<file path="src/rtl/fpu_pkg.sv">
// fpu_pkg
// Shared definitions for the FPU slice: float32 field widths and bias, int32
// saturation limits, the float-to-int converter state and class encodings,
// and the packed float32 view that is also used by the add/sub unit.
package fpu_pkg;

    localparam int FP32_EXP_W  = 8;
    localparam int FP32_FRAC_W = 23;
    localparam int FP32_BIAS   = 127;

    localparam logic [31:0] INT32_MAX = 32'h7FFF_FFFF;
    localparam logic [31:0] INT32_MIN = 32'h8000_0000;

    typedef enum logic [1:0] {
        IDLE  = 2'd0,
        SHIFT = 2'd1,
        DONE  = 2'd2
    } f2i_state_t;

    // DIRECT: the result is known at accept time. ALIGN: the significand
    // must be walked through the one-bit-per-cycle shifter.
    typedef enum logic {
        CLS_DIRECT = 1'b0,
        CLS_ALIGN  = 1'b1
    } f2i_class_t;

    typedef enum logic {
        DIR_RIGHT = 1'b0,
        DIR_LEFT  = 1'b1
    } f2i_dir_t;

    typedef struct packed {
        logic                   sign;
        logic [FP32_EXP_W-1:0]  exp;
        logic [FP32_FRAC_W-1:0] frac;
    } fp32_t;

endpackage

</file>
<file path="src/rtl/fpu_f2i_classify.sv">
// fpu_f2i_classify
// Combinational operand classifier for the float32 -> int32 converter.
// Ports:
//   i_op        float32 operand
//   o_class     CLS_DIRECT (result below is final) or CLS_ALIGN (needs shifting)
//   o_result    final int32 result for CLS_DIRECT operands
//   o_invalid   NaN / Inf operand
//   o_overflow  finite operand outside int32 range
//   o_inexact   nonzero fraction discarded (zero/denormal/|x|<1 cases)
//   o_dir       alignment direction for CLS_ALIGN
//   o_cnt       alignment shift count |e - 23| for CLS_ALIGN (0..23)
module fpu_f2i_classify
    import fpu_pkg::*;
(
    input  fp32_t       i_op,
    output f2i_class_t  o_class,
    output logic [31:0] o_result,
    output logic        o_invalid,
    output logic        o_overflow,
    output logic        o_inexact,
    output f2i_dir_t    o_dir,
    output logic [4:0]  o_cnt
);

    localparam logic [7:0] EXP_MAX    = 8'hFF;
    localparam logic [7:0] EXP_ONE    = 8'(FP32_BIAS);                // e = 0
    localparam logic [7:0] EXP_POINT  = 8'(FP32_BIAS + FP32_FRAC_W);  // e = 23
    localparam logic [7:0] EXP_OVF    = 8'(FP32_BIAS + 31);           // e = 31
    // Low five bits of EXP_POINT; the shift counts are computed modulo 32
    // from exp[4:0], which is exact because both counts lie in 0..23.
    localparam logic [4:0] POINT_LSB5 = EXP_POINT[4:0];

    always_comb begin
        o_class    = CLS_DIRECT;
        o_result   = '0;
        o_invalid  = 1'b0;
        o_overflow = 1'b0;
        o_inexact  = 1'b0;
        o_dir      = DIR_RIGHT;
        o_cnt      = '0;

        if (i_op.exp == EXP_MAX) begin
            o_invalid = 1'b1;
            o_result  = i_op.sign ? INT32_MIN : INT32_MAX;
        end else if (i_op.exp == '0) begin
            o_inexact = |i_op.frac;
        end else if (i_op.exp < EXP_ONE) begin
            o_inexact = 1'b1;
        end else if (i_op.exp >= EXP_OVF) begin
            // -2^31 is the single e = 31 value that is representable.
            if (i_op.sign && i_op.exp == EXP_OVF && i_op.frac == '0) begin
                o_result = INT32_MIN;
            end else begin
                o_overflow = 1'b1;
                o_result   = i_op.sign ? INT32_MIN : INT32_MAX;
            end
        end else begin
            o_class = CLS_ALIGN;
            if (i_op.exp >= EXP_POINT) begin
                o_dir = DIR_LEFT;
                o_cnt = i_op.exp[4:0] - POINT_LSB5;
            end else begin
                o_dir = DIR_RIGHT;
                o_cnt = POINT_LSB5 - i_op.exp[4:0];
            end
        end
    end

endmodule

</file>
<file path="src/rtl/fpu_f2i_converter.sv">
// fpu_f2i_converter
// Iterative float32 -> signed int32 converter, truncating toward zero.
// Special, zero and |x|<1 operands resolve at the accept edge; normal
// operands are aligned one bit per cycle in SHIFT.
// Ports:
//   clk, rst_n              clock, asynchronous active-low reset
//   in_valid/in_ready       operand handshake (ready only in IDLE)
//   in_data                 float32 operand, sampled only at accept
//   out_valid/out_ready     result handshake, result held until accepted
//   out_data                int32 result
//   invalid/overflow/inexact  result flags (mutually exclusive)
module fpu_f2i_converter
    import fpu_pkg::*;
(
    input  logic        clk,
    input  logic        rst_n,
    input  logic        in_valid,
    output logic        in_ready,
    input  logic [31:0] in_data,
    output logic        out_valid,
    input  logic        out_ready,
    output logic [31:0] out_data,
    output logic        invalid,
    output logic        overflow,
    output logic        inexact
);

    f2i_state_t  r_state;
    f2i_state_t  w_state_next;

    logic [31:0] r_acc;
    logic [4:0]  r_cnt;
    f2i_dir_t    r_dir;
    logic        r_sticky;
    logic        r_sign;

    logic [31:0] r_out_data;
    logic        r_invalid;
    logic        r_overflow;
    logic        r_inexact;

    fp32_t       w_op;
    f2i_class_t  w_class;
    logic [31:0] w_result;
    logic        w_invalid;
    logic        w_overflow;
    logic        w_inexact;
    f2i_dir_t    w_dir;
    logic [4:0]  w_cnt;
    logic        w_accept;

    assign w_op = in_data;

    fpu_f2i_classify u_classify (
        .i_op       (w_op),
        .o_class    (w_class),
        .o_result   (w_result),
        .o_invalid  (w_invalid),
        .o_overflow (w_overflow),
        .o_inexact  (w_inexact),
        .o_dir      (w_dir),
        .o_cnt      (w_cnt)
    );

    always_comb begin
        w_state_next = r_state;
        in_ready     = 1'b0;
        out_valid    = 1'b0;
        w_accept     = 1'b0;
        case (r_state)
            IDLE: begin
                in_ready = 1'b1;
                w_accept = in_valid;
                if (in_valid) begin
                    w_state_next = (w_class == CLS_ALIGN) ? SHIFT : DONE;
                end
            end
            SHIFT: begin
                if (r_cnt == '0) begin
                    w_state_next = DONE;
                end
            end
            DONE: begin
                out_valid = 1'b1;
                if (out_ready) begin
                    w_state_next = IDLE;
                end
            end
            default: w_state_next = IDLE;
        endcase
    end

    always_ff @(posedge clk or negedge rst_n) begin
        if (!rst_n) begin
            r_state <= IDLE;
        end else begin
            r_state <= w_state_next;
        end
    end

    always_ff @(posedge clk or negedge rst_n) begin
        if (!rst_n) begin
            r_acc      <= '0;
            r_cnt      <= '0;
            r_dir      <= DIR_RIGHT;
            r_sticky   <= 1'b0;
            r_sign     <= 1'b0;
            r_out_data <= '0;
            r_invalid  <= 1'b0;
            r_overflow <= 1'b0;
            r_inexact  <= 1'b0;
        end else if (w_accept) begin
            r_sign   <= w_op.sign;
            r_acc    <= {8'b0, 1'b1, w_op.frac};
            r_cnt    <= w_cnt;
            r_dir    <= w_dir;
            r_sticky <= 1'b0;
            // Direct classes publish their result now; aligned ones clear
            // the outputs and fill them in when the shifter finishes.
            r_out_data <= w_result;
            r_invalid  <= w_invalid;
            r_overflow <= w_overflow;
            r_inexact  <= w_inexact;
        end else if (r_state == SHIFT) begin
            if (r_cnt != '0) begin
                r_cnt <= r_cnt - 5'd1;
                if (r_dir == DIR_LEFT) begin
                    r_acc <= {r_acc[30:0], 1'b0};
                end else begin
                    r_sticky <= r_sticky | r_acc[0];
                    r_acc    <= {1'b0, r_acc[31:1]};
                end
            end else begin
                r_out_data <= r_sign ? (~r_acc + 32'd1) : r_acc;
                r_inexact  <= r_sticky;
            end
        end
    end

    assign out_data = r_out_data;
    assign invalid  = r_invalid;
    assign overflow = r_overflow;
    assign inexact  = r_inexact;

endmodule
</file>
<file path="config.mk">
export PLATFORM = asap7
export DESIGN_NAME = fpu_f2i_converter
export DESIGN_NICKNAME = d
export VERILOG_FILES = /design/src/rtl/fpu_pkg.sv /design/src/rtl/fpu_f2i_classify.sv /design/src/rtl/fpu_f2i_converter.sv
export SDC_FILE = /design/constraint.sdc
export NUM_CORES = 1
export LEC_CHECK = 0
export BUFFER_PORTS_ARGS = -buffer_cell BUFx4_ASAP7_75t_R
export CORE_ASPECT_RATIO = 0.9
export CORE_UTILIZATION = 40
export CORNER = TC
export CTS_CLUSTER_SIZE = 25
export DETAILED_ROUTE_END_ITERATION = 8
export HOLD_SLACK_MARGIN = 2.0
export PLACE_DENSITY_LB_ADDON = 0.3
export SYNTH_ARGS = -nofsm -noshare
export SYNTH_HDL_FRONTEND = slang
export SYNTH_SLANG_ARGS = --single-unit
</file>
<file path="constraint.sdc">
# times in ps, capacitances in fF
create_clock -name clk -period 410 [get_ports clk]
set_input_delay 82 -clock clk [delete_from_list [all_inputs] [get_ports clk]]
set_output_delay 82 -clock clk [all_outputs]
set_load 5 [all_outputs]
</file>
<file path="asap7_excerpts/config.mk">
# Excerpt of asap7/config.mk
# The design's config.mk overrides what is set with ?=.
export DONT_USE_CELLS          = *x1p*_ASAP7* *xp*_ASAP7*
export DONT_USE_CELLS          += SDF* ICG*
export IO_PLACER_H             ?= M4
export IO_PLACER_V             ?= M5
export MIN_ROUTING_LAYER       ?= M2
export MIN_CLK_ROUTING_LAYER   ?= M4
export MAX_ROUTING_LAYER       ?= M7
</file>
<file path="asap7_excerpts/tech.lef">
# Excerpt of asap7/lef/asap7_tech_1x_201209.lef
LAYER M2
  TYPE ROUTING ;
  DIRECTION HORIZONTAL ;
  WIDTH 0.018 ;
  PITCH 0.045 0.036 ;
END M2
LAYER M3
  TYPE ROUTING ;
  DIRECTION VERTICAL ;
  PITCH 0.036 ;
  WIDTH 0.018 ;
END M3
LAYER M4
  TYPE ROUTING ;
  DIRECTION HORIZONTAL ;
  PITCH 0.048 ;
  WIDTH 0.024 ;
END M4
LAYER M5
  TYPE ROUTING ;
  DIRECTION VERTICAL ;
  PITCH 0.048 ;
  WIDTH 0.024 ;
END M5
LAYER M6
  TYPE ROUTING ;
  DIRECTION HORIZONTAL ;
  PITCH 0.064 ;
  WIDTH 0.032 ;
END M6
LAYER M7
  TYPE ROUTING ;
  DIRECTION VERTICAL ;
  PITCH 0.064 ;
  WIDTH 0.032 ;
  TYPE ROUTING ;
  DIRECTION VERTICAL ;
END M7
# Excerpt of asap7/lef/asap7sc7p5t_28_R_1x_220121a.lef
SITE asap7sc7p5t
  CLASS CORE ;
  SIZE 0.054 BY 0.270 ;
END asap7sc7p5t
</file>
<file path="asap7_excerpts/setRC.tcl">
# Excerpt of asap7/setRC.tcl
# Resistance in kohm and capacitance in fF, per um of wire. Final timing uses extracted values instead.
set_layer_rc -layer M2 -resistance 4.62311E-02 -capacitance 1.84542E-01
set_layer_rc -layer M3 -resistance 3.63251E-02 -capacitance 1.53955E-01
set_layer_rc -layer M4 -resistance 2.03083E-02 -capacitance 1.89434E-01
set_layer_rc -layer M5 -resistance 1.93005E-02 -capacitance 1.71593E-01
set_layer_rc -layer M6 -resistance 1.18619E-02 -capacitance 1.76146E-01
set_layer_rc -layer M7 -resistance 1.25311E-02 -capacitance 1.47030E-01
set_wire_rc -signal -resistance 3.23151E-02 -capacitance 1.73323E-01
set_wire_rc -clock -resistance 5.13971E-02 -capacitance 1.44549E-01
</file>
<file path="asap7_excerpts/cells.lib">
/* Parts of the Liberty data used for synthesis and timing (excerpt, values as in the source).
   Cells: for some kinds of gate, the type with the most total area after synthesis of run 1. Some
   cells of the worst setup path after synthesis of run 1 are included. Some of that path's arcs
   have their delay table, in full. Units and nominal conditions, the same in each file, are given
   once. Everything else is left out. */
/* asap7/lib/NLDM/asap7sc7p5t_AO_RVT_TT_nldm_211120.lib.gz */
library (asap7sc7p5t_AO_RVT_TT_nldm_211120) {
  delay_model : table_lookup;
  capacitive_load_unit (1,ff);
  leakage_power_unit : "1pW";
  time_unit : "1ps";
  voltage_unit : "1V";
  input_threshold_pct_fall : 50;
  input_threshold_pct_rise : 50;
  nom_temperature : 25;
  nom_voltage : 0.7;
  output_threshold_pct_fall : 50;
  output_threshold_pct_rise : 50;
  slew_lower_threshold_pct_fall : 10;
  slew_lower_threshold_pct_rise : 10;
  slew_upper_threshold_pct_fall : 90;
  slew_upper_threshold_pct_rise : 90;
  operating_conditions (PVT_0P7V_25C) {
    process : 1;
    temperature : 25;
    voltage : 0.7;
  }
  cell (AO21x1_ASAP7_75t_R) {
    area : 0.08748;
    leakage_power () {
      value : 121.333;
    }
    pin (Y) {
      direction : output;
      function : "(A1 * A2) + (B)";
    }
    pin (A1) {
      direction : input;
      capacitance : 0.556025;
    }
    pin (A2) {
      direction : input;
      capacitance : 0.57002;
    }
    pin (B) {
      direction : input;
      capacitance : 0.570737;
    }
  }
}
/* asap7/lib/NLDM/asap7sc7p5t_INVBUF_RVT_TT_nldm_220122.lib.gz */
library (asap7sc7p5t_INVBUF_RVT_TT_nldm_211120) {
  lu_table_template (delay_template_7x7_x1) {
    variable_1 : input_net_transition;
    variable_2 : total_output_net_capacitance;
  }
  cell (BUFx6f_ASAP7_75t_R) {
    area : 0.1458;
    pin (Y) {
      direction : output;
      function : "A";
      timing () {
        related_pin : "A";
        timing_sense : positive_unate;
        timing_type : combinational;
        cell_fall (delay_template_7x7_x1) {
          index_1 ("5, 10, 20, 40, 80, 160, 320");
          index_2 ("2.88, 5.76, 11.52, 23.04, 46.08, 92.16, 184.32");
          values ( \
            "15.8558, 18.1043, 21.8641, 28.5753, 41.4033, 66.7055, 117.228", \
            "17.6858, 19.9362, 23.7036, 30.4251, 43.2495, 68.5685, 119.083", \
            "21.2604, 23.4789, 27.2467, 33.9522, 46.7578, 72.028, 122.543", \
            "27.2737, 29.6023, 33.501, 40.2615, 53.0502, 78.4474, 128.971", \
            "35.5785, 38.1133, 42.1747, 49.1103, 61.9839, 87.2891, 137.748", \
            "46.8189, 49.6562, 54.0969, 61.3466, 74.2953, 99.6163, 150.213", \
            "62.2754, 65.5446, 70.569, 78.3292, 91.6669, 116.761, 167" \
          );
        }
      }
    }
    pin (A) {
      direction : input;
      capacitance : 1.20287;
    }
  }
  cell (INVx1_ASAP7_75t_R) {
    area : 0.04374;
    leakage_power () {
      value : 51.1588;
    }
    pin (Y) {
      direction : output;
      function : "!A";
    }
    pin (A) {
      direction : input;
      capacitance : 0.619928;
    }
  }
}
/* asap7/lib/NLDM/asap7sc7p5t_OA_RVT_TT_nldm_211120.lib.gz */
library (asap7sc7p5t_OA_RVT_TT_nldm_211120) {
  lu_table_template (delay_template_7x7_x1) {
    variable_1 : input_net_transition;
    variable_2 : total_output_net_capacitance;
  }
  cell (OA21x2_ASAP7_75t_R) {
    area : 0.10206;
    leakage_power () {
      value : 177.822;
    }
    pin (Y) {
      direction : output;
      function : "(A1 * B) + (A2 * B)";
    }
    pin (A1) {
      direction : input;
      capacitance : 0.554684;
    }
    pin (A2) {
      direction : input;
      capacitance : 0.584891;
    }
    pin (B) {
      direction : input;
      capacitance : 0.572654;
    }
  }
  cell (OAI21x1_ASAP7_75t_R) {
    area : 0.11664;
    pin (Y) {
      direction : output;
      function : "(!A1 * !A2) + (!B)";
      timing () {
        related_pin : "A2";
        timing_sense : negative_unate;
        timing_type : combinational;
        cell_fall (delay_template_7x7_x1) {
          index_1 ("5, 10, 20, 40, 80, 160, 320");
          index_2 ("0.72, 1.44, 2.88, 5.76, 11.52, 23.04, 46.08");
          values ( \
            "7.93771, 10.0274, 14.1564, 22.3488, 38.6922, 71.3622, 136.674", \
            "9.15038, 11.2579, 15.4091, 23.6117, 39.9646, 72.624, 137.934", \
            "11.1191, 13.4981, 17.8524, 26.0543, 42.4635, 75.1129, 140.378", \
            "14.0621, 16.9359, 21.9755, 30.9006, 47.2554, 79.7916, 145.194", \
            "17.9028, 21.7487, 28.0838, 38.6772, 56.7831, 89.4328, 155.082", \
            "22.6691, 27.8013, 36.4449, 50.1675, 72.1214, 108.749, 174.267", \
            "28.2211, 35.3071, 47.0391, 65.5644, 94.2023, 138.655, 212.516" \
          );
        }
      }
    }
    pin (A1) {
      direction : input;
      capacitance : 1.1124;
    }
    pin (A2) {
      direction : input;
      capacitance : 0.952497;
    }
    pin (B) {
      direction : input;
      capacitance : 1.25069;
    }
  }
}
/* asap7/lib/NLDM/asap7sc7p5t_SEQ_RVT_TT_nldm_220123.lib */
library (asap7sc7p5t_SEQ_RVT_TT_nldm_220123) {
  cell (DFFASRHQNx1_ASAP7_75t_R) {
    area : 0.37908;
    leakage_power () {
      value : 288.555;
    }
    pin (QN) {
      direction : output;
      function : "IQN";
    }
    pin (CLK) {
      direction : input;
      capacitance : 0.462899;
    }
    pin (D) {
      direction : input;
      capacitance : 0.561679;
    }
    pin (RESETN) {
      direction : input;
      capacitance : 0.73979;
    }
    pin (SETN) {
      direction : input;
      capacitance : 1.07945;
    }
    ff (IQN,IQNN) {
      clear : "!SETN";
      clocked_on : "CLK";
      next_state : "!D";
      preset : "!RESETN";
    }
  }
}
/* asap7/lib/NLDM/asap7sc7p5t_SIMPLE_RVT_TT_nldm_211120.lib.gz */
library (asap7sc7p5t_SIMPLE_RVT_TT_nldm_211120) {
  lu_table_template (delay_template_7x7_x1) {
    variable_1 : input_net_transition;
    variable_2 : total_output_net_capacitance;
  }
  cell (NAND2x2_ASAP7_75t_R) {
    area : 0.1458;
    pin (Y) {
      direction : output;
      function : "(!A) + (!B)";
      timing () {
        related_pin : "B";
        timing_sense : negative_unate;
        timing_type : combinational;
        cell_rise (delay_template_7x7_x1) {
          index_1 ("5, 10, 20, 40, 80, 160, 320");
          index_2 ("1.44, 2.88, 5.76, 11.52, 23.04, 46.08, 92.16");
          values ( \
            "8.55846, 11.6375, 17.5814, 29.141, 52.0179, 97.6616, 188.907", \
            "10.295, 13.3457, 19.2224, 30.8196, 53.7091, 99.3381, 190.594", \
            "13.4508, 16.9193, 22.8014, 34.3481, 57.3793, 103.087, 194.19", \
            "17.9853, 22.6464, 30.0821, 42.0118, 64.8345, 110.384, 201.503", \
            "24.4276, 30.8978, 40.9095, 56.0028, 79.8764, 125.16, 216.191", \
            "33.6499, 42.5444, 56.2274, 77.4247, 108.551, 155.981, 247.081", \
            "47.8284, 59.1631, 78.1231, 107.036, 149.713, 212.42, 307.624" \
          );
        }
      }
    }
    pin (A) {
      direction : input;
      capacitance : 1.92205;
    }
    pin (B) {
      direction : input;
      capacitance : 2.03952;
    }
  }
}
</file>
Use of the excerpt's cells after synthesis of run 1
{"cell": "DFFASRHQNx1", "count": 77, "total_area_um2": 29.189}
{"cell": "OA21x2", "count": 50, "total_area_um2": 5.103}
{"cell": "AO21x1", "count": 44, "total_area_um2": 3.849}
{"cell": "INVx1", "count": 72, "total_area_um2": 3.149}
{"cell": "BUFx6f", "count": 8, "total_area_um2": 1.166}
{"cell": "OAI21x1", "count": 8, "total_area_um2": 0.933}
{"cell": "NAND2x2", "count": 1, "total_area_um2": 0.146}
{"cell": "types not in the excerpt (36)", "count": 318, "total_area_um2": 36.071}
{"cell": "total", "count": 578, "total_area_um2": 79.607}

Worst setup path after synthesis of run 1, arc by arc
No wires, ideal clock.
{"block": "synth_path_start", "kind": "input -> register", "input_arrival_ps": 82.0}
{"cell": "BUFx3", "arc": "A -> Y", "edges": "rise -> rise", "in_slew_ps": 0.0, "load_fF": 5.16, "cell_delay_ps": 19.3}
{"cell": "AND4x1", "arc": "C -> Y", "edges": "rise -> rise", "in_slew_ps": 19.3, "load_fF": 0.95, "cell_delay_ps": 33.2}
{"cell": "OAI21x1", "arc": "A2 -> Y", "edges": "rise -> fall", "in_slew_ps": 16.7, "load_fF": 4.38, "cell_delay_ps": 21.3}
{"cell": "OA21x2", "arc": "A1 -> Y", "edges": "fall -> fall", "in_slew_ps": 34.8, "load_fF": 1.20, "cell_delay_ps": 30.5}
{"cell": "BUFx6f", "arc": "A -> Y", "edges": "fall -> fall", "in_slew_ps": 11.0, "load_fF": 6.26, "cell_delay_ps": 20.6}
{"cell": "NAND2x2", "arc": "B -> Y", "edges": "fall -> rise", "in_slew_ps": 11.8, "load_fF": 2.01, "cell_delay_ps": 12.1}
{"cell": "BUFx6f", "arc": "A -> Y", "edges": "rise -> rise", "in_slew_ps": 20.6, "load_fF": 4.03, "cell_delay_ps": 20.8}
{"cell": "OA211x2", "arc": "B -> Y", "edges": "rise -> rise", "in_slew_ps": 10.5, "load_fF": 0.56, "cell_delay_ps": 25.8}
{"block": "synth_capture", "arrival_ps": 265.6, "required_time_ps": 389.7, "path_slack_ps": 124.0}

==> results of run 1 <==
## critical path, stage by stage, from the launching register on
cell	delay, ps
DFFASRHQNx1	90
AND3x4	63
AO31x2	54
OAI21x1	50
BUFx3	45
OA211x2	35
## sequential cells by signal, indices dropped and copies added (netlist names), 2 cells and up
| name | count |
|---|---|
| out_data | 32 |
| r_acc | 32 |
| r_cnt | 5 |
| r_state | 2 |
## kinds of logic after synthesis
family          after synthesis  share of synthesized area [%]
other cells                   1                         0.0549
simple gates                162                           20.2
xor+xnor                     25                           5.20
flops                        77                           36.7
buf+inv                     122                           9.47
compound gates              191                           28.4
## per-layer routing
metal	vias up	GRT usage, %
M5	0	2.40
M2	3391	22.4
M3	421	15.7
M6	0	0
M1	2199	-
M4	43	2.11
M7	-	0
## power by group
part	leakage [nW]	switching, mW	internal, mW
Sequential	13.7	0.132	0.377
Clock	2.79	0.0762	0.0951
Combinational	46.4	0.506	0.513
Total	62.8	0.714	0.985
## cells in the mapped netlist
cell type,count,area (sq um)
AND5x1,7,0.816
OA33x2,1,0.146
XOR2x2,6,0.962
AOI211x1,2,0.350
DFFASRHQNx1,77,29.2
AND4x1,25,2.55
AND5x2,3,0.875
AND2x2,26,2.27
OR5x1,2,0.233
OR4x1,7,0.714
AO32x1,9,1.05
NAND3x1,3,0.481
OR3x1,17,1.49
AO221x1,6,0.875
AO21x2,2,0.204
AO22x1,2,0.262
BUFx2,33,2.41
OAI21x1,8,0.933
AND3x1,20,1.75
XNOR2x1,3,0.525
NOR3x1,1,0.160
AND4x2,2,0.233
XOR2x1,6,1.05
AO31x2,9,2.10
NAND2x2,1,0.146
TIEHIx1,1,0.0437
BUFx3,8,0.700
XNOR2x2,10,1.60
AND3x4,1,0.204
BUFx6f,8,1.17
OA22x2,19,2.77
NAND2x1,24,2.10
OR2x2,14,1.22
BUFx4f,1,0.117
AOI22x1,5,0.729
INVx1,72,3.15
AOI21x1,9,1.05
OA211x2,15,1.75
NOR2x1,7,0.612
AND3x2,2,0.204
OA21x2,50,5.10
OAI22x1,10,1.46
AO21x1,44,3.85
## stage by stage
stage / hold WS (ps) / std cells / utilization (%) / power (mW)
floorplan: 55.1 / 654 / - / 1.37
global placement: 59.1 / 784 / 45.8 / 1.52
detailed placement: 58.7 / 784 / 45.8 / 1.53
CTS: 42.0 / 800 / 46.9 / 1.70
global route: 39.7 / 800 / 46.9 / 1.76
finish: 43.1 / 800 / 46.9 / 1.70
## cell type report
cell class / count / area, sq um / share of cell area (%)
Inverter: 72 / 3.15 / 3.43
Clock buffer: 15 / 2.06 / 2.24
Multi-Input combinational cell: 378 / 42.8 / 46.7
Timing Repair Buffer: 82 / 8.28 / 9.02
Sequential cell: 77 / 29.2 / 31.8
Clock inverter: 1 / 0.0729 / 0.0794
Tie cell: 77 / 3.37 / 3.67
Tap cell: 98 / 2.86 / 3.11
## final timing paths
kind | startpoint | to | slack [ps] | cells past startpoint
max | r_state[1] | out_data[30] | 57 | 5
min | out_ready | r_state[1] | 43 | 3
max reg2reg | r_state[1] | out_data[30] | 57 | 5
min reg2reg | out_data[23] | out_data[23] | 58 | 1
max in group asynchronous | rst_n | out_data[7] | 315 | 1
min in group asynchronous | rst_n | r_acc[14] | 43 | 1
==> flow_metrics.env, run 1 <==
export IMPL_fp_dieArea_sq_um=260
export IMPL_wl_m4_um=209
export IMPL_post_cts_setup_buffers=0
export IMPL_worstSetupEndpointType="flip-flop"
export IMPL_grt_first_pass_wirelength_mm=2.85
export IMPL_global_route_usage_sum_pct=8.67
export IMPL_grt_remaining_overflow=0
export IMPL_drt_first_pass_iters=4
export IMPL_layout_common_cells="BUFx4 (81), DFFASRHQNx1 (77), TIEHIx1 (77), INVx1 (72), OA21x2 (50)"
export IMPL_cellPowerDensity_nw_per_um2=18500
export IMPL_worstSetupStartpointType="flip-flop"
export IMPL_wl_m2_um=744
export IMPL_cts_path_max_buffers=2
export IMPL_grt_pass1_vias=5325
export IMPL_m3_wirelength_um=823
export IMPL_dp_hpwl_mm=1.40
export IMPL_synth_area_per_cell_sq_um=0.138
export IMPL_yosys_cell_types_count=43
export IMPL_port_buffers=72
export IMPL_final_min_period_over_clock_period_pct=86.2
export IMPL_route_detailed_vias_per_inst=7.57
export IMPL_commonest_non_fill_non_tap_cell_in_the_layout="BUFx4"
export IMPL_syn_area_sq_um=79.6
export IMPL_post_synthesis_cells=578
export IMPL_route_detailed_drc=0
export IMPL_final_setup_skew_ps=4.48
export IMPL_worst_pin_slew_ps=203
export IMPL_cp_data_arrival_time_ps=413
export IMPL_place_gp_congestion=0.587
export IMPL_ys_seq_elements=77
export IMPL_routed_via_count=6054
export IMPL_timing_hold_worst_class="in -> reg"
export IMPL_vdd_drop_max_mv=5.32
export IMPL_maxUsedRoutingLayer="M5"
export IMPL_fmaxAchievable_mhz=2830
export IMPL_final_setup_worst_slack_ps=56.6
export IMPL_report_final_hold_viol_count=0
export IMPL_layout_area_overhead_vs_synth_pct=15.3
export IMPL_cts_htree_levels=3
export IMPL_nNetsFinal=733
export IMPL_maxSlewHeadroom_pct=36.7
export IMPL_insertion_delay_ps=66
export IMPL_postRouteWirelength_mm=1.83
export IMPL_timing_max_transition_violations_final=0
export IMPL_grt_setup_unrepaired="false"
export IMPL_place_ws_ps=53.5
export IMPL_synth_seq_area_share_pct=36.7
export IMPL_holdBufCountCts=0
export IMPL_cts_clk_slew_worst_paths_ps=24
export IMPL_fp_row_count=49
export IMPL_n_antenna_cell=0
export IMPL_critical_path_max_fanout=23
export IMPL_numCtsBuffers=9
export IMPL_final_setup_violations=0
export IMPL_criticalPathCategory="reg -> reg"
export IMPL_cellLeakagePower_nw=62.8
export IMPL_cts_root_buf="BUFx4"
export IMPL_floorplan_die_height_um=15.4
export IMPL_fraction_of_layout_cells_with_a_size_suffix_above_1_pct=36.9
export IMPL_min_period_ps=353
export IMPL_ctsResizeCount=0
export IMPL_drt_iter0_drc=137
export IMPL_detail_route_wl_per_cell_um=2.28
export IMPL_grt_max_degree=78
export IMPL_numClockSinks=77
export IMPL_critical_path_required_ps=469
export IMPL_core_area_sq_um=196
export IMPL_ios=73
export IMPL_status="completed"
export IMPL_yosys_warnings=1
export IMPL_floorplan_initialDensity_pct=40.7
export IMPL_dieWidth_um=16.9
export IMPL_detail_route_antenna_nets=0
export IMPL_fin_area_sq_um=91.8
export IMPL_final_setup_tns_ps=0
export IMPL_num_fill_cells=1011
export IMPL_area_after_dpl_sq_um=89.7
export IMPL_cts_tree="built"
export IMPL_cap_violations=0
No activity file was read; power rests on OpenSTA's default activity.
==> run 2: changes to the inputs <==
- SYNTH_HIERARCHICAL: unset -> 1
- SYNTH_MINIMUM_KEEP_SIZE: unset -> 0
==> run 2 against run 1 <==
  * Clock skew grew 0.50 ps
  * Sequential share of layout area shrank 0.91 points
  * Register-to-register slack lost 19 ps
  * Critical endpoint is now out_data[25]
  * Largest cell class unchanged
  * Largest power group unchanged
==> flow_metrics.env, run 2 <==
export IMPL_synth_top_cell_area_share_pct=34.5
export IMPL_status="completed"
export IMPL_dominant_combinational_cell_family_by_area_after_synthesis="simple AND/OR/NAND/NOR gates"
export IMPL_timing_hold_worst_class="in -> async"
export IMPL_yosys_cell_types_count=40
export IMPL_postRouteWirelength_mm=1.89
export IMPL_n_antenna_cell=0
export IMPL_criticalPathCategory="reg -> reg"
export IMPL_route_detailed_vias_per_inst=7.56
export IMPL_grt_remaining_overflow=0
export IMPL_ctsResizeCount=0
export IMPL_worstSetupStartpointType="flip-flop"
export IMPL_drt_iter0_drc=221
export IMPL_cellLeakagePower_nw=68.7
export IMPL_grt_setup_unrepaired="false"
export IMPL_critical_path_reg2reg_endpoint="out_data[25]"
export IMPL_path_cells="AND4x1 > AND4x2 > NOR2x2 > AO32x1 > OR3x1"
export IMPL_max_stage_delay_ps=85
export IMPL_worstReg2RegStart="r_cnt[0]"
export IMPL_ys_dominant_reg_cell="DFFASRHQNx1"
export IMPL_yosys_area_share_xor_xnor_pct=4.23
export IMPL_area_after_dpl_sq_um=92.5
export IMPL_port_buffers=72
export IMPL_m3_wirelength_um=853
export IMPL_cts_root_buf="BUFx4"
export IMPL_synth_most_common_cell="INVx1"
export IMPL_synth_seq_area_share_pct=34.5
export IMPL_vdd_drop_max_mv=4.45
export IMPL_final_min_period_over_clock_period_pct=90.8
export IMPL_worstSetupEndpointType="flip-flop"
export IMPL_final_setup_violations=0
export IMPL_crit_slowest_cell="DFFASRHQNx1"
export IMPL_detail_route_antenna_nets=0
export IMPL_route_detailed_drc=0
export IMPL_commonest_non_fill_non_tap_cell_in_the_layout="BUFx4"
export IMPL_numClockSinks=77
export IMPL_floorplan_initialDensity_pct=41.0
export IMPL_insertion_delay_ps=66
export IMPL_floorplan_die_height_um=15.8
export IMPL_async_flop_share_pct=100
export IMPL_detail_route_wl_per_cell_um=2.21
export IMPL_fin_area_sq_um=94.5
export IMPL_final_setup_skew_ps=4.97
export IMPL_layout_common_cells="BUFx4 (81), INVx1 (78), DFFASRHQNx1 (77), TIEHIx1 (77), AND2x2 (55)"
export IMPL_rrSetupSlack_ps=38
export IMPL_synth_area_per_cell_sq_um=0.127
export IMPL_nNetsFinal=789
export IMPL_syn_area_sq_um=84.5
export IMPL_fmaxAchievable_mhz=2690
export IMPL_cap_violations=0
export IMPL_cts_clk_slew_worst_paths_ps=27
export IMPL_whs_ps=41.1
export IMPL_core_area_sq_um=206
export IMPL_final_setup_tns_ps=0
export IMPL_drt_first_pass_iters=6
export IMPL_fp_row_count=50
export IMPL_power_total_mw=1.52
export IMPL_arithmetic_cell_share_of_the_synthesized_area_counting_full_adders_half_adders_and_majority_gates_pct=0
export IMPL_yosys_area_share_simple_pct=26.1
export IMPL_cts_path_max_buffers=2
export IMPL_grt_max_degree=78
export IMPL_fraction_of_layout_cells_with_a_size_suffix_above_1_pct=35.5
export IMPL_holdBufCountCts=0
export IMPL_routed_via_count=6484
export IMPL_numCtsBuffers=9
export IMPL_synth_area_top_cells="DFFASRHQNx1 (35%), AND2x2 (5.7%), BUFx2 (5.4%)"
export IMPL_cts_htree_levels=3
export IMPL_cellPowerDensity_nw_per_um2=16100
export IMPL_min_period_ps=372
export IMPL_timing_max_transition_violations_final=0
export IMPL_ios=73
export IMPL_fp_dieArea_sq_um=274
export IMPL_global_route_usage_sum_pct=8.42
export IMPL_wl_m4_um=201
export IMPL_cp_data_arrival_time_ps=433
export IMPL_ys_seq_elements=77
export IMPL_dieWidth_um=17.3
export IMPL_cts_tree="built"
export IMPL_synth_compound_area_share_pct=23.1
export IMPL_layout_area_overhead_vs_synth_pct=11.8
export IMPL_grt_pass1_vias=5580
export IMPL_yosysTopAreaCell="DFFASRHQNx1"
export IMPL_post_cts_setup_buffers=0
export IMPL_synth_commonest_cells="INVx1 (79), DFFASRHQNx1 (77), BUFx2 (63)"
export IMPL_wl_m2_um=801
export IMPL_maxSlewHeadroom_pct=31.3
export IMPL_dp_hpwl_mm=1.39
export IMPL_reg2regPathDepth=5
export IMPL_grt_first_pass_wirelength_mm=2.95
export IMPL_critical_path_max_fanout=27
export IMPL_report_final_hold_viol_count=0
export IMPL_worst_pin_slew_ps=220
export IMPL_critical_path_required_ps=471
export IMPL_place_gp_congestion=0.574
export IMPL_post_synthesis_cells=665
export IMPL_yosys_warnings=33
[run 2: cell types whose count changed after synthesis, sizes merged, moves of 17 or more]
cell / change
OA211: +23
OA22: -17
OR3: +22
AND2: +31
NAND2: +18
BUF: +31
[run 2: cells by family after synthesis]
family                    after synthesis
AOI/OAI and AO/OA                     172
other                                   1
buffers and inverters                 161
DFF                                    77
and+or+nand+nor                       232
xor gates and xnor gates               22
[run 2: power by group]
| group | internal (mW) | total, mW | switching, mW |
|---|---|---|---|
| clock | 0.0652 | 0.154 | 0.0885 |
| combinational | 0.456 | 0.896 | 0.440 |
| sequential | 0.346 | 0.474 | 0.129 |
| total | 0.867 | 1.52 | 0.657 |
[run 2: how the worst max path moves through the flow]
stage / end / startpoint / cells past startpoint
after detailed placement: out_data[25] / r_cnt[0] / 5
final: out_data[25] / r_cnt[0] / 5
after CTS: out_data[25] / r_cnt[0] / 5
after global routing: out_data[25] / r_cnt[0] / 5
after global placement: out_data[25] / r_cnt[0] / 5
after floorplan: out_data[22] / in_data[30] / 7
[run 2: final cells by class]
| type | instances | area (sq um) |
|---|---|---|
| clock inverter | 5 | 0.700 |
| multi-input combinational | 426 | 45.2 |
| fill | 1080 | 112 |
| timing repair buffer | 82 | 8.34 |
| clock buffer | 11 | 1.30 |
| tie | 77 | 3.37 |
| tap | 100 | 2.92 |
| sequential | 77 | 29.2 |
| inverter | 80 | 3.53 |
[run 2: stage by stage]
stage | util (%) | cells | setup WS [ps]
after detailed placement | 44.8 | 842 | 46.6
after floorplan | - | 741 | 65.4
after CTS | 45.8 | 858 | 42.0
after global placement | 44.8 | 842 | 48.9
after global routing | 45.8 | 858 | 26.6
final | 45.8 | 858 | 37.7
[run 2: layer usage]
metal	share of wire (%)	up-vias	GRT usage, %
M6	0	0	0
M2	42	3622	22.0
M7	0	-	0
M3	45	439	15.2
M1	-	2384	-
M5	2.0	0	1.69
M4	11	39	2.59
[run 2: critical path: cells and delay by family (launching register included)]
kind / cells / cell delay [ps]
simple gates: 4 / 222
compound gates: 1 / 52
flops: 1 / 85
==> run 3: changes to the inputs <==
- ABC_AREA: unset -> 1
==> run 3 against run 2 <==
  * Final cell count grew 6.2%
  * Utilization shrank 0.65 points
  * Design area up 6.2%
  * Worst setup slack improved by 47 ps
  * Worst hold slack improved by 2.3 ps
  * Count of clock-buffer cells in the layout is 2 higher
  * Critical path depth down 3
  * Synthesized area rose by 7.6%
  * Sequential share of layout area is 1.8 points lower
  * Die area grew 6.6%
  * Fmax grew 14%
  * Largest power group unchanged
==> flow_metrics.env, run 3 <==
export IMPL_grt_max_degree=78
export IMPL_timing_hold_worst_class="in -> async"
export IMPL_cap_violations=0
export IMPL_post_cts_setup_buffers=0
export IMPL_fp_dieArea_sq_um=292
export IMPL_multiInputGateArea_sq_um=51.0
export IMPL_report_final_hold_viol_count=0
export IMPL_worst_pin_slew_ps=231
export IMPL_post_synthesis_cells=716
export IMPL_power_switching_uw=843
export IMPL_layout_common_cells="BUFx4 (81), INVx1 (80), DFFASRHQNx1 (77), TIEHIx1 (77), NOR2x1 (74)"
export IMPL_cellLeakagePower_nw=68.6
export IMPL_clock_power_share_pct=8.2
export IMPL_ys_dominant_reg_cell="DFFASRHQNx1"
export IMPL_numClockSinks=77
export IMPL_route_detailed_vias_per_inst=6.81
export IMPL_grt_remaining_overflow=0
export IMPL_timing_max_transition_violations_final=0
export IMPL_synth_most_common_cell="INVx1"
export IMPL_fraction_of_layout_cells_with_a_size_suffix_above_1_pct=28.5
export IMPL_path_cells="AND2x2 > BUFx4"
export IMPL_ctsResizeCount=0
export IMPL_core_area_sq_um=222
export IMPL_floorplan_die_height_um=16.3
export IMPL_yosysTopAreaCell="DFFASRHQNx1"
export IMPL_final_min_period_over_clock_period_pct=79.4
export IMPL_cellPowerDensity_nw_per_um2=17500
export IMPL_fp_row_count=52
export IMPL_final_setup_skew_ps=5.09
export IMPL_final_setup_tns_ps=0
export IMPL_cp_data_arrival_time_ps=243
export IMPL_criticalPathCategory="reg -> out"
export IMPL_port_buffers=72
export IMPL_n_antenna_cell=0
export IMPL_grt_pass1_vias=5518
export IMPL_postRouteWirelength_mm=1.81
export IMPL_final_setup_violations=0
export IMPL_dieWidth_um=17.9
export IMPL_critical_path_top_delay_family="flip-flops"
export IMPL_place_ws_ps=84.9
export IMPL_synth_area_per_cell_sq_um=0.127
export IMPL_critical_path_buf_inv_count=1
export IMPL_synth_seq_area_share_pct=32.1
export IMPL_crit_slowest_cell="DFFASRHQNx1"
export IMPL_commonest_non_fill_non_tap_cell_in_the_layout="BUFx4"
export IMPL_switching_part_of_the_total_power_pct=48.0
export IMPL_numCtsBuffers=9
export IMPL_grt_setup_unrepaired="false"
export IMPL_final_core_util_pct=45.2
export IMPL_cts_clk_slew_worst_paths_ps=24
export IMPL_power_frac_comb_pct=66.6
export IMPL_ys_seq_elements=77
export IMPL_route_detailed_drc=0
export IMPL_layout_area_overhead_vs_synth_pct=10.4
export IMPL_worstSetupStartpointType="flip-flop"
export IMPL_holdBufCountCts=0
export IMPL_detail_route_antenna_nets=0
export IMPL_power_total_mw=1.76
export IMPL_critical_path_required_ps=328
export IMPL_floorplan_initialDensity_pct=40.9
export IMPL_cts_path_max_buffers=2
export IMPL_final_setup_worst_slack_ps=84.5
export IMPL_grt_first_pass_wirelength_mm=2.85
export IMPL_internal_power_uw=913
export IMPL_critical_path_max_fanout=10
export IMPL_cts_root_buf="BUFx4"
export IMPL_drt_iter0_drc=127
export IMPL_fmaxAchievable_mhz=3070
export IMPL_synth_area_top_cells="DFFASRHQNx1 (32%), NOR2x1 (7.1%), OAI21x1 (6.5%)"
export IMPL_timing_critical_path_from="r_state[0]"
export IMPL_status="completed"
export IMPL_cts_htree_levels=3
export IMPL_ios=73
export IMPL_yosys_cell_types_count=39
export IMPL_detail_route_wl_per_cell_um=1.98
export IMPL_worstSetupEndpointType="output pin"
export IMPL_synth_top_cell_area_share_pct=32.1
export IMPL_async_flop_share_pct=100
export IMPL_insertion_delay_ps=66
export IMPL_yosys_warnings=33
export IMPL_vdd_drop_max_mv=5.80
export IMPL_drt_first_pass_iters=4
export IMPL_syn_area_sq_um=90.9
export IMPL_max_stage_delay_ps=86
export IMPL_worstReg2RegStart="r_cnt[0]"
export IMPL_seqCellArea_sq_um=29.2
export IMPL_cts_tree="built"
export IMPL_global_route_usage_sum_pct=7.69
export IMPL_min_period_ps=325
export IMPL_routed_via_count=6205
export IMPL_share_seq_of_total_power_pct=25.2
export IMPL_nNetsFinal=838
export IMPL_num_fill_cells=1196
export IMPL_synth_commonest_cells="INVx1 (80), DFFASRHQNx1 (77), NOR2x1 (74)"
export IMPL_place_gp_congestion=0.545
export IMPL_dp_hpwl_mm=1.36
export IMPL_maxSlewHeadroom_pct=27.8
[run 3: per-stage QoR]
step / instances / hold WS, ps / instance area, sq um
floorplan: 792 / 56.7 / 94.2
global placement: 895 / 58.7 / 98.7
detailed placement: 895 / 59.0 / 98.7
CTS: 911 / 45.9 / 100
global route: 911 / 43.9 / 100
finish: 911 / 43.4 / 100
[run 3: logic make-up after synthesis]
logic type,Yosys count,synth area share (%)
buffers and inverters,167,11.8
other,1,0.0481
DFF,77,32.1
and+or+nand+nor,234,24.3
AOI/OAI and AO/OA,215,27.9
xor gates and xnor gates,22,3.90
[run 3: worst paths after layout]
kind,to,slack [ps],cells after the start
setup / recovery,in_ready,85,2
hold / removal,out_data[30],43,1
setup reg to reg,r_acc[15],90,7
hold reg to reg,r_sticky,58,1
max in group asynchronous,out_data[2],301,1
min in group clk,r_sign,48,2
[run 3: area by class of cell]
class                      instances  area share, %
tie                               77           3.36
clock inverter                     3          0.218
inverter                          85           3.84
clock buffer                      13           1.44
timing repair buffer              81           8.23
tap                              104           3.02
multi-input combinational        471           50.8
sequential                        77           29.1
[run 3: power groups by stage]
| stage | clock network (mW) | registers (mW) | logic, mW |
|---|---|---|---|
| 2_1_floorplan | 0 | 0.383 | 1.10 |
| 3_3_place_gp | 0 | 0.447 | 1.17 |
| 3_5_place_dp | 0 | 0.447 | 1.18 |
| 4_1_cts | 0.147 | 0.441 | 1.18 |
| 5_1_grt | 0.154 | 0.449 | 1.23 |
| 6_report | 0.144 | 0.442 | 1.17 |
[run 3: routing by layer]
layer  up-vias  share of wire (%)  global-route usage (%)  routed length (um)
M2        3444                 46                    20.4                 826
M6           0                  0                       0                   0
M4          43                7.8                    1.90                 141
M5           0                2.2                    1.78                  39
M3         306                 44                    13.7                 800
M1        2412                  -                       -                   -
M7           -                  0                       0                   0
